===== src/rtl/ooo_pkg.sv =====
// Shared out-of-order core definitions: machine sizing, tag types and the
// state encoding used by the RAT recovery walker.
`timescale 1ns/1ps
package ooo_pkg;

    localparam int ARCH_REGS = 32;
    localparam int ROB_DEPTH = 16;
    localparam int PHYS_REGS = 64;
    localparam int ARCH_W    = $clog2(ARCH_REGS);
    localparam int ROB_W     = $clog2(ROB_DEPTH);
    localparam int PHYS_W    = $clog2(PHYS_REGS);

    typedef logic [ROB_W-1:0]  rob_idx_t;
    typedef logic [PHYS_W-1:0] phys_tag_t;

    typedef enum logic [1:0] {
        IDLE = 2'd0,
        WALK = 2'd1,
        DONE = 2'd2
    } recov_state_e;

endpackage


===== src/rtl/rat_recovery_walker.sv =====
// RAT rollback sequencer: after a mispredict, walks the squashed ROB entries
// from youngest to oldest, one per cycle, restoring each entry's previous
// mapping into the RAT and returning its allocated tag to the free list.
// Walking youngest-first leaves the oldest squashed pd_old as the final RAT
// value when several squashed entries wrote the same architectural register.
`timescale 1ns/1ps
module rat_recovery_walker #(
    parameter int ROB_DEPTH = 16,
    parameter int PHYS_REGS = 64,
    parameter int ROB_W     = $clog2(ROB_DEPTH),
    parameter int PHYS_W    = $clog2(PHYS_REGS)
) (
    input  logic              clk,
    input  logic              rst_n,
    input  logic              mispredict_valid,
    output logic              mispredict_ready,
    input  logic [ROB_W-1:0]  mispredict_idx,
    input  logic [ROB_W-1:0]  rob_tail,
    input  logic              flush_valid,
    output logic [ROB_W-1:0]  rob_rd_idx,
    input  logic              rob_rd_uses_rd,
    input  logic [4:0]        rob_rd_arch,
    input  logic [PHYS_W-1:0] rob_rd_pd_old,
    input  logic [PHYS_W-1:0] rob_rd_pd_new,
    output logic              recover_valid,
    output logic [4:0]        recover_rd_arch,
    output logic [PHYS_W-1:0] recover_pd,
    output logic              fl_push_valid,
    output logic [PHYS_W-1:0] fl_push_pd,
    output logic              rename_stall,
    output logic              recovery_done
);
    import ooo_pkg::*;

    localparam logic [ROB_W-1:0] IDX_ONE = 1;

    recov_state_e     state_q, state_d;
    logic [ROB_W-1:0] walk_ptr_q, walk_ptr_d;
    logic [ROB_W-1:0] remaining_q, remaining_d;
    logic             entry_live;

    // Status and data paths come straight from registered state and the ROB read port
    assign mispredict_ready = (state_q == IDLE);
    assign rename_stall     = (state_q != IDLE);
    assign rob_rd_idx       = walk_ptr_q;
    assign recover_rd_arch  = rob_rd_arch;
    assign recover_pd       = rob_rd_pd_old;
    assign fl_push_pd       = rob_rd_pd_new;

    // Next-state, walk counters and strobes; a flush overrides everything else
    always_comb begin
        state_d       = state_q;
        walk_ptr_d    = walk_ptr_q;
        remaining_d   = remaining_q;
        recover_valid = 1'b0;
        fl_push_valid = 1'b0;
        recovery_done = 1'b0;
        entry_live    = rob_rd_uses_rd && (rob_rd_arch != 5'd0);

        case (state_q)
            IDLE: begin
                if (mispredict_valid) begin
                    walk_ptr_d  = rob_tail - IDX_ONE;
                    remaining_d = rob_tail - mispredict_idx - IDX_ONE;
                    state_d     = (remaining_d == '0) ? DONE : WALK;
                end
            end
            WALK: begin
                recover_valid = entry_live;
                fl_push_valid = entry_live;
                walk_ptr_d    = walk_ptr_q - IDX_ONE;
                remaining_d   = remaining_q - IDX_ONE;
                if (remaining_q == IDX_ONE) begin
                    state_d = DONE;
                end
            end
            DONE: begin
                recovery_done = 1'b1;
                state_d       = IDLE;
            end
            default: begin
                state_d = IDLE;
            end
        endcase

        if (flush_valid) begin
            state_d       = IDLE;
            remaining_d   = '0;
            recover_valid = 1'b0;
            fl_push_valid = 1'b0;
            recovery_done = 1'b0;
        end
    end

    // Walk FSM state and counters
    always_ff @(posedge clk or negedge rst_n) begin
        if (!rst_n) begin
            state_q     <= IDLE;
            walk_ptr_q  <= '0;
            remaining_q <= '0;
        end else begin
            state_q     <= state_d;
            walk_ptr_q  <= walk_ptr_d;
            remaining_q <= remaining_d;
        end
    end

endmodule


===== config.mk =====
export PLATFORM = asap7
export DESIGN_NAME = rat_recovery_walker
export DESIGN_NICKNAME = d
export VERILOG_FILES = /design/src/rtl/ooo_pkg.sv /design/src/rtl/rat_recovery_walker.sv
export SDC_FILE = /design/constraint.sdc
export NUM_CORES = 1
export LEC_CHECK = 0
export BUFFER_PORTS_ARGS = -buffer_cell BUFx2_ASAP7_75t_R
export CORE_MARGIN = 0.5
export CORE_UTILIZATION = 45
export CORNER = BC
export CTS_BUF_LIST = BUFx2_ASAP7_75t_R
export CTS_CLUSTER_SIZE = 40
export DETAILED_ROUTE_END_ITERATION = 16
export HOLD_SLACK_MARGIN = 5.0
export PLACE_DENSITY_LB_ADDON = 0.05
export SLEW_MARGIN = 20
export SYNTH_ARGS = -nofsm -noshare
export SYNTH_HDL_FRONTEND = slang
export SYNTH_SLANG_ARGS = --single-unit

===== constraint.sdc =====
# times in ps, capacitances in fF
create_clock -name clk -period 410 [get_ports clk]
set_input_delay 82 -clock clk [delete_from_list [all_inputs] [get_ports clk]]
set_output_delay 82 -clock clk [all_outputs]
set_load 2 [all_outputs]

# Yosys cells after proc, flatten, opt, wreduce, memory -nomap -nowiden
# Index checks and enable logic that the tools add are counted.
# W data, S select, Z words.
[word_totals]
register_bits = 10
in_bits = 30
out_inout_bits = 26
wordCells = 38
[classes]
add_sub_neg = 5
n_eq_ne = 6
muxes = 14
reduce_logical = 10
[ops]
columns = ["cell", "count"]
rows = [
  ["$pmux W4 S2", 2],
  ["$sub A4 B1 Y4 const B", 4],
  ["$mux W4", 3],
  ["$mux W2", 4],
  ["$reduce_and A2 Y1", 3],
  ["$reduce_bool A5 Y1", 1],
  ["$eq A4 B1 Y1 const B", 1],
  ["$logic_not A4 Y1", 1],
  ["$mux W1", 4],
  ["$pmux W2 S2", 1],
  ["$reduce_bool A2 Y1", 2],
  ["$sub A4 B4 Y4", 1],
  ["$ne A3 B2 Y1 const B", 1],
  ["$ne A3 B3 Y1 const B", 1],
  ["$reduce_bool A3 Y1", 1],
  ["$eq A2 B1 Y1 const B", 1],
  ["$eq A2 B2 Y1 const B", 1],
  ["$logic_not A2 Y1", 1],
  ["$ne A2 B2 Y1 const B", 1],
  ["$logic_and A1 B1 Y1", 1],
]

# Logic depth before layout (Yosys ltp)
# Gate-level depths: netlist of run 1.
[depth]
word_depth = 7
depth_mapped = 8
mapped_depth_nobuf = 8

# Worst setup path before layout of run 1
# No wires, ideal clock.
[synth_timing]
path_type = "input port to flip-flop"
from = "input port rob_tail[0]"
to = "register state_q[1]"
setup_time_ps = 15.0
t_arrival_ps = 222.2
required_time_ps = 395.0
slack_ps = 172.8
stages = 8
n_path_buf = 0
path_cell_list = "INVx2 > NOR2x1 > FAx1 > XNOR2x1 > XNOR2x2 > OR3x1 > OR4x1 > OAI21x1"
[synth_between]
elab_chain_len = 7
[synth_lines]
columns = ["item", "line_no", "rtl"]
rows = [
  ["start, declared", "rat_recovery_walker.sv:18", "input logic [ROB_W-1:0] rob_tail,"],
  ["$sub A4 B4 Y4", "rat_recovery_walker.sv:64", "remaining_d = rob_tail - mispredict_idx - IDX_ONE;"],
  ["$sub A4 B1 Y4", "rat_recovery_walker.sv:64", ""],
  ["$logic_not A4 Y1", "rat_recovery_walker.sv:65", "state_d = (remaining_d == '0) ? DONE : WALK;"],
  ["$mux W2", "rat_recovery_walker.sv:65", ""],
  ["$mux W2", "rat_recovery_walker.sv:62", "if (mispredict_valid) begin"],
  ["$pmux W2 S2", "rat_recovery_walker.sv:60", "case (state_q)"],
  ["$mux W2", "rat_recovery_walker.sv:86", "if (flush_valid) begin"],
  ["end signal, assigned", "rat_recovery_walker.sv:102", "state_q <= state_d;"],
  ["end, declared", "rat_recovery_walker.sv:37", "recov_state_e state_q, state_d;"],
]
# Every way passes these cells. The select of a mux whose other input is x is not followed.
# A chain may end at the register's enable or synchronous reset.

# Final worst setup path of run 1
[layout_timing]
from = "register state_q[0]"
to = "output port fl_push_valid"
[layout_between]
elab_chain_len = 3
[layout_lines]
columns = ["item", "line_no", "rtl"]
rows = [
  ["$eq A2 B1 Y1", "rat_recovery_walker.sv:60", ""],
  ["$mux W1", "rat_recovery_walker.sv:60", ""],
  ["$mux W1", "rat_recovery_walker.sv:86", ""],
  ["end, declared", "rat_recovery_walker.sv:28", "output logic fl_push_valid,"],
]
# Every way passes these cells.

==> impl_metrics.py, run 1 <==
metrics = {
    "yosys": {
        "synth-xor-area-share_pct": 7.83,
        "async_flop_share_pct": 100,
        "ys_ff_latch": 10,
        "synth_top_area_share_pct": 25.8,
        "synth-main-ff-cell": "DFFASRHQNx1",
        "synth_largest_area_cell": "DFFASRHQNx1",
        "synthAdderAreaFrac_pct": 1.39,
        "yosys-top-cells-area": "DFFASRHQNx1 (26%), BUFx2 (8.9%), OA21x2 (5.6%), XNOR2x2 (5.5%), NAND2x1 (5.4%)",
        "synth_cells": 122,
        "synth_comb_area_leader": "simple AND/OR/NAND/NOR gates",
        "synth_commonest_cells": "BUFx2 (18), INVx1 (14), DFFASRHQNx1 (10)",
        "yosysMostFrequentCell": "BUFx2",
        "ys.warnings.count": 1,
        "netlist_area_sq_um": 14.7,
        "synth_simple_gate_area_share_pct": 24.6,
        "seq_area_frac_synth_pct": 25.8,
        "synth.distinct_cells": 33,
        "synth_area_per_cell_sq_um": 0.121,
        "synth_compound_area_share_pct": 22.1,
    },
    "cts": {
        "cts_setup_buffers": 0,
        "cts.sinks": 10,
        "ctsResizeCount": 0,
        "cts_max_level": 1,
        "cts.root.buffer_cell": "BUFx2",
        "ctsHoldBuffers": 0,
        "cts_made_buffers": 3,
        "tritoncts": "built",
        "cts_max_path_buffers": 2,
        "clk_latency_ps": 30,
        "cts.clk_slew.worst_paths_ps": 17,
    },
    "outcome": {
        "status": "completed",
    },
    "detailed_routing": {
        "viasPerCell": 6.02,
        "wl_per_cell_microns": 1.57,
        "wl_microns": 292,
        "num_vias": 1120,
        "m2_length_microns": 117,
        "drc": 0,
        "first_pass_iters": 3,
        "wl_m3_microns": 130,
        "wl_m4_microns": 31,
        "drt_iter0_drc": 20,
        "postRouteAntennaNets": 0,
    },
    "power": {
        "p_leak_nw": 8.71,
        "p_sw_share_pct": 44.8,
        "switchingPower_uw": 132,
        "p_total_uw": 295,
        "clock_power_share_pct": 8.7,
        "pwr-share-seq_pct": 29.1,
        "p_int_uw": 163,
        "ir_drop_uv": 7690,
        "power_density_nw_per_um2": 17300,
        "combPwrFrac_pct": 62.2,
    },
    "sta": {
        "rsz0062_at_grt": "false",
        "worst_pin_slew_ps": 81.9,
        "fin_tns_setup_ps": 0,
        "finalHoldViolCount": 0,
        "fin_crit_ps": 270,
        "fmax_mhz": 3710,
        "fin_crit_sh_pct": 65.8,
        "finalSetupViolCount": 0,
        "fin_ws_ps": 140,
        "worst_hold_slack_ps": 50.2,
        "drv_slew": 0,
        "skew_ps": 1.70,
        "slew_headroom_pct": 74.4,
    },
    "placed_design": {
        "post-place-cells": 182,
        "dpl_cell_area_sq_um": 16.8,
        "dp_slack_ps": 145,
        "gp_congestion": 0.557,
        "hpwlAfterDp_microns": 234,
        "numPortBuffers": 31,
    },
    "final_layout": {
        "finish.utilization_pct": 53.0,
        "nets": 176,
        "instances_no_fill": 186,
        "final_area_sq_um": 17.0,
        "fillCellCount": 190,
        "diodes": 0,
        "area_growth_pct": 15.8,
        "final_layout_size_suffix_gt1_share_pct": 43.8,
    },
    "worst_setup_path": {
        "reg2reg_from": "state_q[0]",
        "slowest_delay_ps": 75,
        "rrSetupSlack_ps": 210,
        "cp_max_fo": 9,
        "crit_path_cell_trace": "INVx8 > AND2x2 > AND4x1 > BUFx2",
        "slowest_stage": "DFFASRHQNx1",
        "reg2reg_depth": 5,
        "critPathLaunchType": "flip-flop",
        "crit_type": "flip-flop to output port",
        "critical_path_arrival_ps": 188,
        "required_ps": 328,
        "timing.rr.end": "rob_rd_idx[3]",
        "endpoint_kind": "output port",
    },
    "global_routing": {
        "grt_max_degree": 13,
        "overflow": 0,
        "gr-usage-all-layers_pct": 8.61,
        "grt_first_pass_wirelength_microns": 471,
        "grt_pass1_vias": 1022,
    },
    "job": {
        "drv_cap": 0,
    },
    "min_path": {
        "hp-class": "input pin to asynchronous set/reset pin",
    },
    "die": {
        "die-area_sq_um": 45.1,
        "std_cell_rows": 21,
        "die_x_microns": 6.72,
        "start_util_pct": 45.8,
        "die_h_microns": 6.72,
        "core_sq_um": 32.1,
        "io-pin-count": 56,
    },
}
[layout make-up]
| type | instances | area [sq um] | share of cell area, % |
|---|---|---|---|
| tie | 10 | 0.437 | 2.57 |
| clock buffer | 3 | 0.219 | 1.28 |
| timing repair buffer | 31 | 2.26 | 13.3 |
| clock inverter | 1 | 0.0583 | 0.342 |
| inverter | 16 | 0.816 | 4.79 |
| sequential | 10 | 3.79 | 22.3 |
| multi-input combinational | 73 | 8.22 | 48.3 |
| tap | 42 | 1.22 | 7.19 |
[state kept, by name, summed over array words and instances, names as in the netlist]
name / flops
rob_rd_idx: 4
state_q: 2
remaining_q: 4
[layer usage]
metal  track usage, %  vias up
M6              0.308        0
M3               15.0       81
M4               3.60       25
M2               20.8      586
M5               3.30        2
M7                  0        -
M1                  -      426
[worst max-delay path by stage]
stage,end,depth (start not counted),slack (ps),startpoint
5_1_grt,recover_valid,4,135,state_q[0]
2_1_floorplan,state_q[1],8,173,rob_tail[0]
6_report,fl_push_valid,4,140,state_q[0]
4_1_cts,fl_push_valid,4,141,state_q[0]
3_3_place_gp,state_q[1],9,147,rob_tail[0]
3_5_place_dp,state_q[1],9,145,rob_tail[0]
[worst max-delay path: cells and delay by family (launching register included)]
kind | cells | cell delay, ps
DFF | 1 | 75
and+or+nand+nor | 2 | 45
buffers and inverters | 2 | 35
[cell usage in the layout (no fill, tap or decap), types with 2 or more instances in the layout]
cell / instances
OR4x1: 2
BUFx2: 34
DFFASRHQNx1: 10
OA31x2: 2
AND3x1: 8
OR3x1: 3
AND4x1: 3
OAI21x1: 2
TIEHIx1: 10
NOR2x1: 3
AO21x1: 7
AO32x1: 3
NAND2x1: 9
XNOR2x1: 2
INVx1: 14
XNOR2x2: 5
OA21x2: 8
OAI22x1: 2
AND2x2: 4
INVx2: 2
[power by group through the flow]
stage | combinational [mW] | clock (mW) | sequential [mW]
final | 0.183 | 0.0257 | 0.0857
after global routing | 0.191 | 0.0279 | 0.0874
after CTS | 0.184 | 0.0261 | 0.0859
after detailed placement | 0.183 | 0 | 0.0867
after global placement | 0.183 | 0 | 0.0867
after floorplan | 0.179 | 0 | 0.0736
[logic make-up (layout without fill, tap and decap cells)]
family	Yosys count	after routing
AOI/OAI and AO/OA	28	28
xor gates and xnor gates	7	7
adders and majority gates	1	1
buffers and inverters	38	51
DFF	10	10
other	1	10
and+or+nand+nor	37	37
Note: power is estimated with default switching activity, not from simulation.
==> run 2, diff against run 1 <==
==> constraint.sdc (replaced) <==
# times in ps, capacitances in fF
create_clock -name clk -period 265 [get_ports clk]
set_input_delay 53 -clock clk [delete_from_list [all_inputs] [get_ports clk]]
set_output_delay 53 -clock clk [all_outputs]
set_load 2 [all_outputs]
==> impl_metrics.py, run 2 (synthesis results as in run 1) <==
metrics = {
    "outcome": {
        "status": "completed",
    },
    "final_layout": {
        "area_growth_pct": 15.8,
        "layout_common_cells": "BUFx2 (34), INVx1 (14), DFFASRHQNx1 (10), TIEHIx1 (10), NAND2x1 (9)",
        "layout_commonest_cell": "BUFx2",
        "fillCellCount": 192,
        "finish.utilization_pct": 53.0,
        "final_layout_size_suffix_gt1_share_pct": 43.8,
        "instances_no_fill": 186,
        "nets": 176,
        "diodes": 0,
    },
    "power": {
        "power_density_nw_per_um2": 26800,
        "switchingPower_uw": 205,
        "combPwrFrac_pct": 62.2,
        "clock_power_share_pct": 8.7,
        "pwr-share-seq_pct": 29.1,
        "p_int_uw": 252,
        "ir_drop_uv": 11600,
        "p_leak_nw": 8.71,
        "p_sw_share_pct": 44.9,
    },
    "sta": {
        "finalHoldViolCount": 0,
        "fmax_mhz": 4200,
        "slew_headroom_pct": 74.8,
        "fin_crit_ps": 238,
        "skew_ps": 2.00,
        "fin_tns_setup_ps": 0,
        "worst_pin_slew_ps": 80.6,
        "fin_crit_sh_pct": 89.8,
        "drv_slew": 0,
        "finalSetupViolCount": 0,
        "rsz0062_at_grt": "false",
    },
    "worst_setup_path": {
        "slowest_delay_ps": 75,
        "critical_path_arrival_ps": 185,
        "critPathLaunchType": "flip-flop",
        "required_ps": 212,
        "crit_type": "flip-flop to output port",
        "reg2reg_from": "state_q[0]",
        "crit_path_cell_trace": "INVx8 > AND2x2 > AND4x1 > BUFx2",
        "timing.rr.end": "rob_rd_idx[3]",
        "endpoint_kind": "output port",
        "reg2reg_depth": 5,
        "rrSetupSlack_ps": 65,
        "slowest_stage": "DFFASRHQNx1",
        "cp_max_fo": 9,
    },
    "cts": {
        "cts_max_level": 1,
        "tritoncts": "built",
        "ctsResizeCount": 0,
        "cts.root.buffer_cell": "BUFx2",
        "cts_setup_buffers": 0,
        "cts.sinks": 10,
        "cts_made_buffers": 3,
        "ctsHoldBuffers": 0,
        "cts_max_path_buffers": 2,
        "clk_latency_ps": 30,
        "cts.clk_slew.worst_paths_ps": 17,
    },
    "die": {
        "std_cell_rows": 21,
        "die_x_microns": 6.72,
        "start_util_pct": 45.8,
        "die-area_sq_um": 45.1,
        "die_h_microns": 6.72,
        "io-pin-count": 56,
        "core_sq_um": 32.1,
    },
    "global_routing": {
        "overflow": 0,
        "grt_pass1_vias": 1017,
        "grt_max_degree": 13,
        "grt_first_pass_wirelength_microns": 479,
        "gr-usage-all-layers_pct": 8.65,
    },
    "placed_design": {
        "hpwlAfterDp_microns": 235,
        "numPortBuffers": 31,
        "gp_congestion": 0.557,
        "post-place-cells": 182,
    },
    "detailed_routing": {
        "wl_per_cell_microns": 1.59,
        "num_vias": 1127,
        "wl_microns": 295,
        "drc": 0,
        "viasPerCell": 6.06,
        "drt_iter0_drc": 33,
        "first_pass_iters": 2,
        "postRouteAntennaNets": 0,
    },
    "min_path": {
        "hp-class": "input pin to asynchronous set/reset pin",
    },
    "job": {
        "drv_cap": 0,
    },
}
==> run 2: critical path, delay by kind of cell, from the launching register on <==
| kind | cells | cell delay (ps) |
|---|---|---|
| buf+inv | 2 | 34 |
| flops | 1 | 75 |
| simple gates | 2 | 44 |
==> run 2: layout make-up <==
class                      count  area (sq um)  area share, %
clock inverter                 1        0.0583          0.342
clock buffer                   3         0.219           1.28
tie                           10         0.437           2.57
timing repair buffer          31          2.26           13.3
tap                           42          1.22           7.19
sequential                    10          3.79           22.3
multi-input combinational     73          8.22           48.3
inverter                      16         0.816           4.79
==> run 2: metrics by stage <==
step                      hold slack (ps)  total power, mW  worst slack, ps  instance area, sq um
after global placement               50.9            0.418             30.8                  16.8
after CTS                            22.2            0.457             25.3                  17.0
after global routing                 20.3            0.474             20.0                  17.0
final                                20.7            0.457             26.9                  17.0
after detailed placement             50.9            0.417             28.8                  16.8
after floorplan                      36.1            0.391             56.8                  15.1
==> run 2: how the worst max path moves through the flow <==
stage          cells past startpoint             to        start
6_report                           4  fl_push_valid   state_q[0]
5_1_grt                            4  fl_push_valid   state_q[0]
4_1_cts                            4  fl_push_valid   state_q[0]
3_5_place_dp                       9     state_q[1]  rob_tail[0]
3_3_place_gp                       9     state_q[1]  rob_tail[0]
2_1_floorplan                      8     state_q[1]  rob_tail[0]
==> run 2: power by group through the flow <==
stage | combinational, mW | sequential (mW) | clock [mW]
floorplan | 0.277 | 0.114 | 0
global placement | 0.283 | 0.134 | 0
detailed placement | 0.283 | 0.134 | 0
CTS | 0.284 | 0.133 | 0.0404
global route | 0.296 | 0.135 | 0.0431
finish | 0.284 | 0.133 | 0.0397
==> run 2: routing by layer <==
layer / vias up / wire (microns) / GRT usage [%]
M1: 426 / - / -
M2: 588 / 119 / 21.2
M3: 87 / 127 / 15.1
M4: 24 / 36 / 3.50
M5: 2 / 12 / 3.00
M6: 0 / 0 / 0.308
M7: - / 0 / 0
==> run 3, diff against run 2 <==
--- a/config.mk
+++ b/config.mk
@@ -5,7 +5,9 @@
 export SDC_FILE = /design/constraint.sdc
 export NUM_CORES = 1
 export LEC_CHECK = 0
+export ABC_AREA = 1
 export BUFFER_PORTS_ARGS = -buffer_cell BUFx2_ASAP7_75t_R
+export CORE_ASPECT_RATIO = 1.1
 export CORE_MARGIN = 0.5
 export CORE_UTILIZATION = 45
 export CORNER = BC
==> impl_metrics.py, run 3 <==
metrics = {
    "yosys": {
        "synth_largest_area_cell": "DFFASRHQNx1",
        "seq_area_frac_synth_pct": 26.3,
        "yosysMostFrequentCell": "BUFx2",
        "async_flop_share_pct": 100,
        "synth-main-ff-cell": "DFFASRHQNx1",
        "ys.warnings.count": 1,
        "ys_ff_latch": 10,
        "synth.distinct_cells": 28,
        "yosys-top-cells-area": "DFFASRHQNx1 (26%), BUFx2 (9.1%), NAND2x1 (7.3%), NAND2x2 (6.1%), XOR2x2 (5.6%)",
        "synth_area_per_cell_sq_um": 0.117,
        "synth_cells": 123,
        "synth_commonest_cells": "BUFx2 (18), INVx1 (17), NAND2x1 (12)",
        "synth_top_area_share_pct": 26.3,
        "netlist_area_sq_um": 14.4,
    },
    "power": {
        "power_density_nw_per_um2": 24700,
        "ir_drop_uv": 9840,
        "clock_power_share_pct": 9.3,
        "p_sw_share_pct": 46.2,
        "combPwrFrac_pct": 64.2,
        "pwr-share-seq_pct": 26.5,
        "p_int_uw": 226,
        "switchingPower_uw": 194,
        "p_leak_nw": 9.35,
    },
    "final_layout": {
        "final_area_sq_um": 17.0,
        "multi_input_area_sq_um": 8.14,
        "layout_common_cells": "BUFx2 (34), INVx1 (17), NAND2x1 (12)",
        "nets": 179,
        "fillCellCount": 180,
        "final_layout_size_suffix_gt1_share_pct": 42.9,
        "diodes": 0,
        "area_growth_pct": 18.1,
        "seq_area_sq_um": 3.79,
        "layout_commonest_cell": "BUFx2",
    },
    "detailed_routing": {
        "wl_per_cell_microns": 1.30,
        "drt_iter0_drc": 12,
        "num_vias": 1013,
        "viasPerCell": 5.36,
        "first_pass_iters": 2,
        "drc": 0,
        "postRouteAntennaNets": 0,
        "wl_microns": 246,
    },
    "cts": {
        "cts.root.buffer_cell": "BUFx2",
        "clk_latency_ps": 30,
        "ctsHoldBuffers": 0,
        "tritoncts": "built",
        "cts_max_level": 1,
        "cts.sinks": 10,
        "cts_setup_buffers": 0,
        "cts_made_buffers": 3,
        "cts_max_path_buffers": 2,
        "cts.clk_slew.worst_paths_ps": 17,
        "ctsResizeCount": 0,
    },
    "worst_setup_path": {
        "endpoint_kind": "output port",
        "slowest_stage": "DFFASRHQNx1",
        "required_ps": 212,
        "cp_max_fo": 9,
        "worst-path-buf-inv": 2,
        "slowest_delay_ps": 61,
        "critical_path_arrival_ps": 172,
        "crit_family": "flip-flops",
        "critPathLaunchType": "flip-flop",
        "crit_path_cell_trace": "INVx3 > NOR2x2 > AND4x1 > BUFx2",
        "crit_type": "flip-flop to output port",
    },
    "min_path": {
        "hp-class": "input pin to asynchronous set/reset pin",
    },
    "outcome": {
        "status": "completed",
    },
    "die": {
        "die_h_microns": 6.93,
        "die_x_microns": 6.39,
        "die-area_sq_um": 44.3,
        "io-pin-count": 56,
        "core_sq_um": 30.3,
        "std_cell_rows": 21,
        "start_util_pct": 47.5,
    },
    "job": {
        "drv_cap": 0,
    },
    "global_routing": {
        "overflow": 0,
        "grt_max_degree": 11,
        "gr-usage-all-layers_pct": 7.23,
        "grt_pass1_vias": 1059,
        "grt_first_pass_wirelength_microns": 413,
    },
    "placed_design": {
        "dp_slack_ps": 59.7,
        "gp_congestion": 0.473,
        "numPortBuffers": 31,
        "dpl_cell_area_sq_um": 16.7,
        "hpwlAfterDp_microns": 213,
    },
    "sta": {
        "fin_tns_setup_ps": 0,
        "slew_headroom_pct": 81.8,
        "skew_ps": 1.90,
        "worst_pin_slew_ps": 58.2,
        "fin_crit_sh_pct": 84.7,
        "fin_crit_ps": 225,
        "drv_slew": 0,
        "finalHoldViolCount": 0,
        "fmax_mhz": 4450,
        "finalSetupViolCount": 0,
        "rsz0062_at_grt": "false",
        "fin_ws_ps": 40.5,
    },
}
## run 3: cell count changes after synthesis, moves of 3 or more
| cell | delta |
|---|---|
| AND3x1 | -6 |
| OA21x2 | -6 |
| NAND2x2 | +5 |
| XOR2x2 | +5 |
| AND2x2 | +4 |
| NOR2x1 | +4 |
| OAI21x1 | +4 |
| INVx1 | +3 |
| NAND2x1 | +3 |
| OR3x1 | -3 |
| XNOR2x2 | -3 |
## run 3: routing by layer
metal  up-vias  wire (microns)  global-route usage, %
M1         399               -                      -
M2         518              90                   14.9
M5           4              21                   4.40
M4          45              14                   2.37
M7           -               0                      0
M3          47             118                   13.7
M6           0               0                  0.606
## run 3: stage by stage
| stage | utilization (%) | cells | power, mW | hold slack [ps] |
|---|---|---|---|---|
| 3_5_place_dp | 55.2 | 185 | 0.384 | 54.2 |
| 2_1_floorplan | - | 132 | 0.351 | 36.1 |
| 6_report | 56.1 | 189 | 0.420 | 21.7 |
| 3_3_place_gp | 55.2 | 185 | 0.382 | 54.3 |
| 5_1_grt | 56.1 | 189 | 0.437 | 21.5 |
| 4_1_cts | 56.1 | 189 | 0.423 | 21.6 |
## run 3: logic make-up (layout without fill, tap and decap cells)
family | after synthesis | count (layout) | synth area share [%]
AO/OA/AOI/OAI | 22 | 22 | 15.8
AND/OR/NAND/NOR | 41 | 41 | 29.0
XOR/XNOR | 9 | 9 | 10.2
flip-flops | 10 | 10 | 26.3
adder cells (fa/ha/maj) | 1 | 1 | 1.42
buffers and inverters | 39 | 54 | 16.9
other | 1 | 10 | 0.304
## run 3: worst paths after layout
kind	start	cells after the start	slack, ps	endpoint
min	rst_n	1	22	state_q[0]
max reg2reg	state_q[0]	7	71	rob_rd_idx[3]
min reg2reg	rob_rd_idx[3]	3	54	rob_rd_idx[3]
max	state_q[1]	4	40	fl_push_valid
max in group asynchronous	rst_n	1	232	rob_rd_idx[1]
min in group clk	flush_valid	4	42	state_q[0]
## run 3: area by class of cell
cell class | count | area share (%)
flip-flops and latches | 10 | 22.3
repair buffers | 31 | 13.3
clock buffers | 3 | 1.29
tie cells | 10 | 2.57
well taps | 42 | 7.20
inverters | 19 | 5.23
clock inverters | 1 | 0.343
multi-input cells | 73 | 47.8
## run 3: power by group through the flow
stage | clock network, mW | logic (mW) | registers, mW
CTS | 0.0397 | 0.272 | 0.112
global route | 0.0412 | 0.282 | 0.113
global placement | 0 | 0.270 | 0.112
floorplan | 0 | 0.247 | 0.104
finish | 0.0389 | 0.269 | 0.111
detailed placement | 0 | 0.271 | 0.113
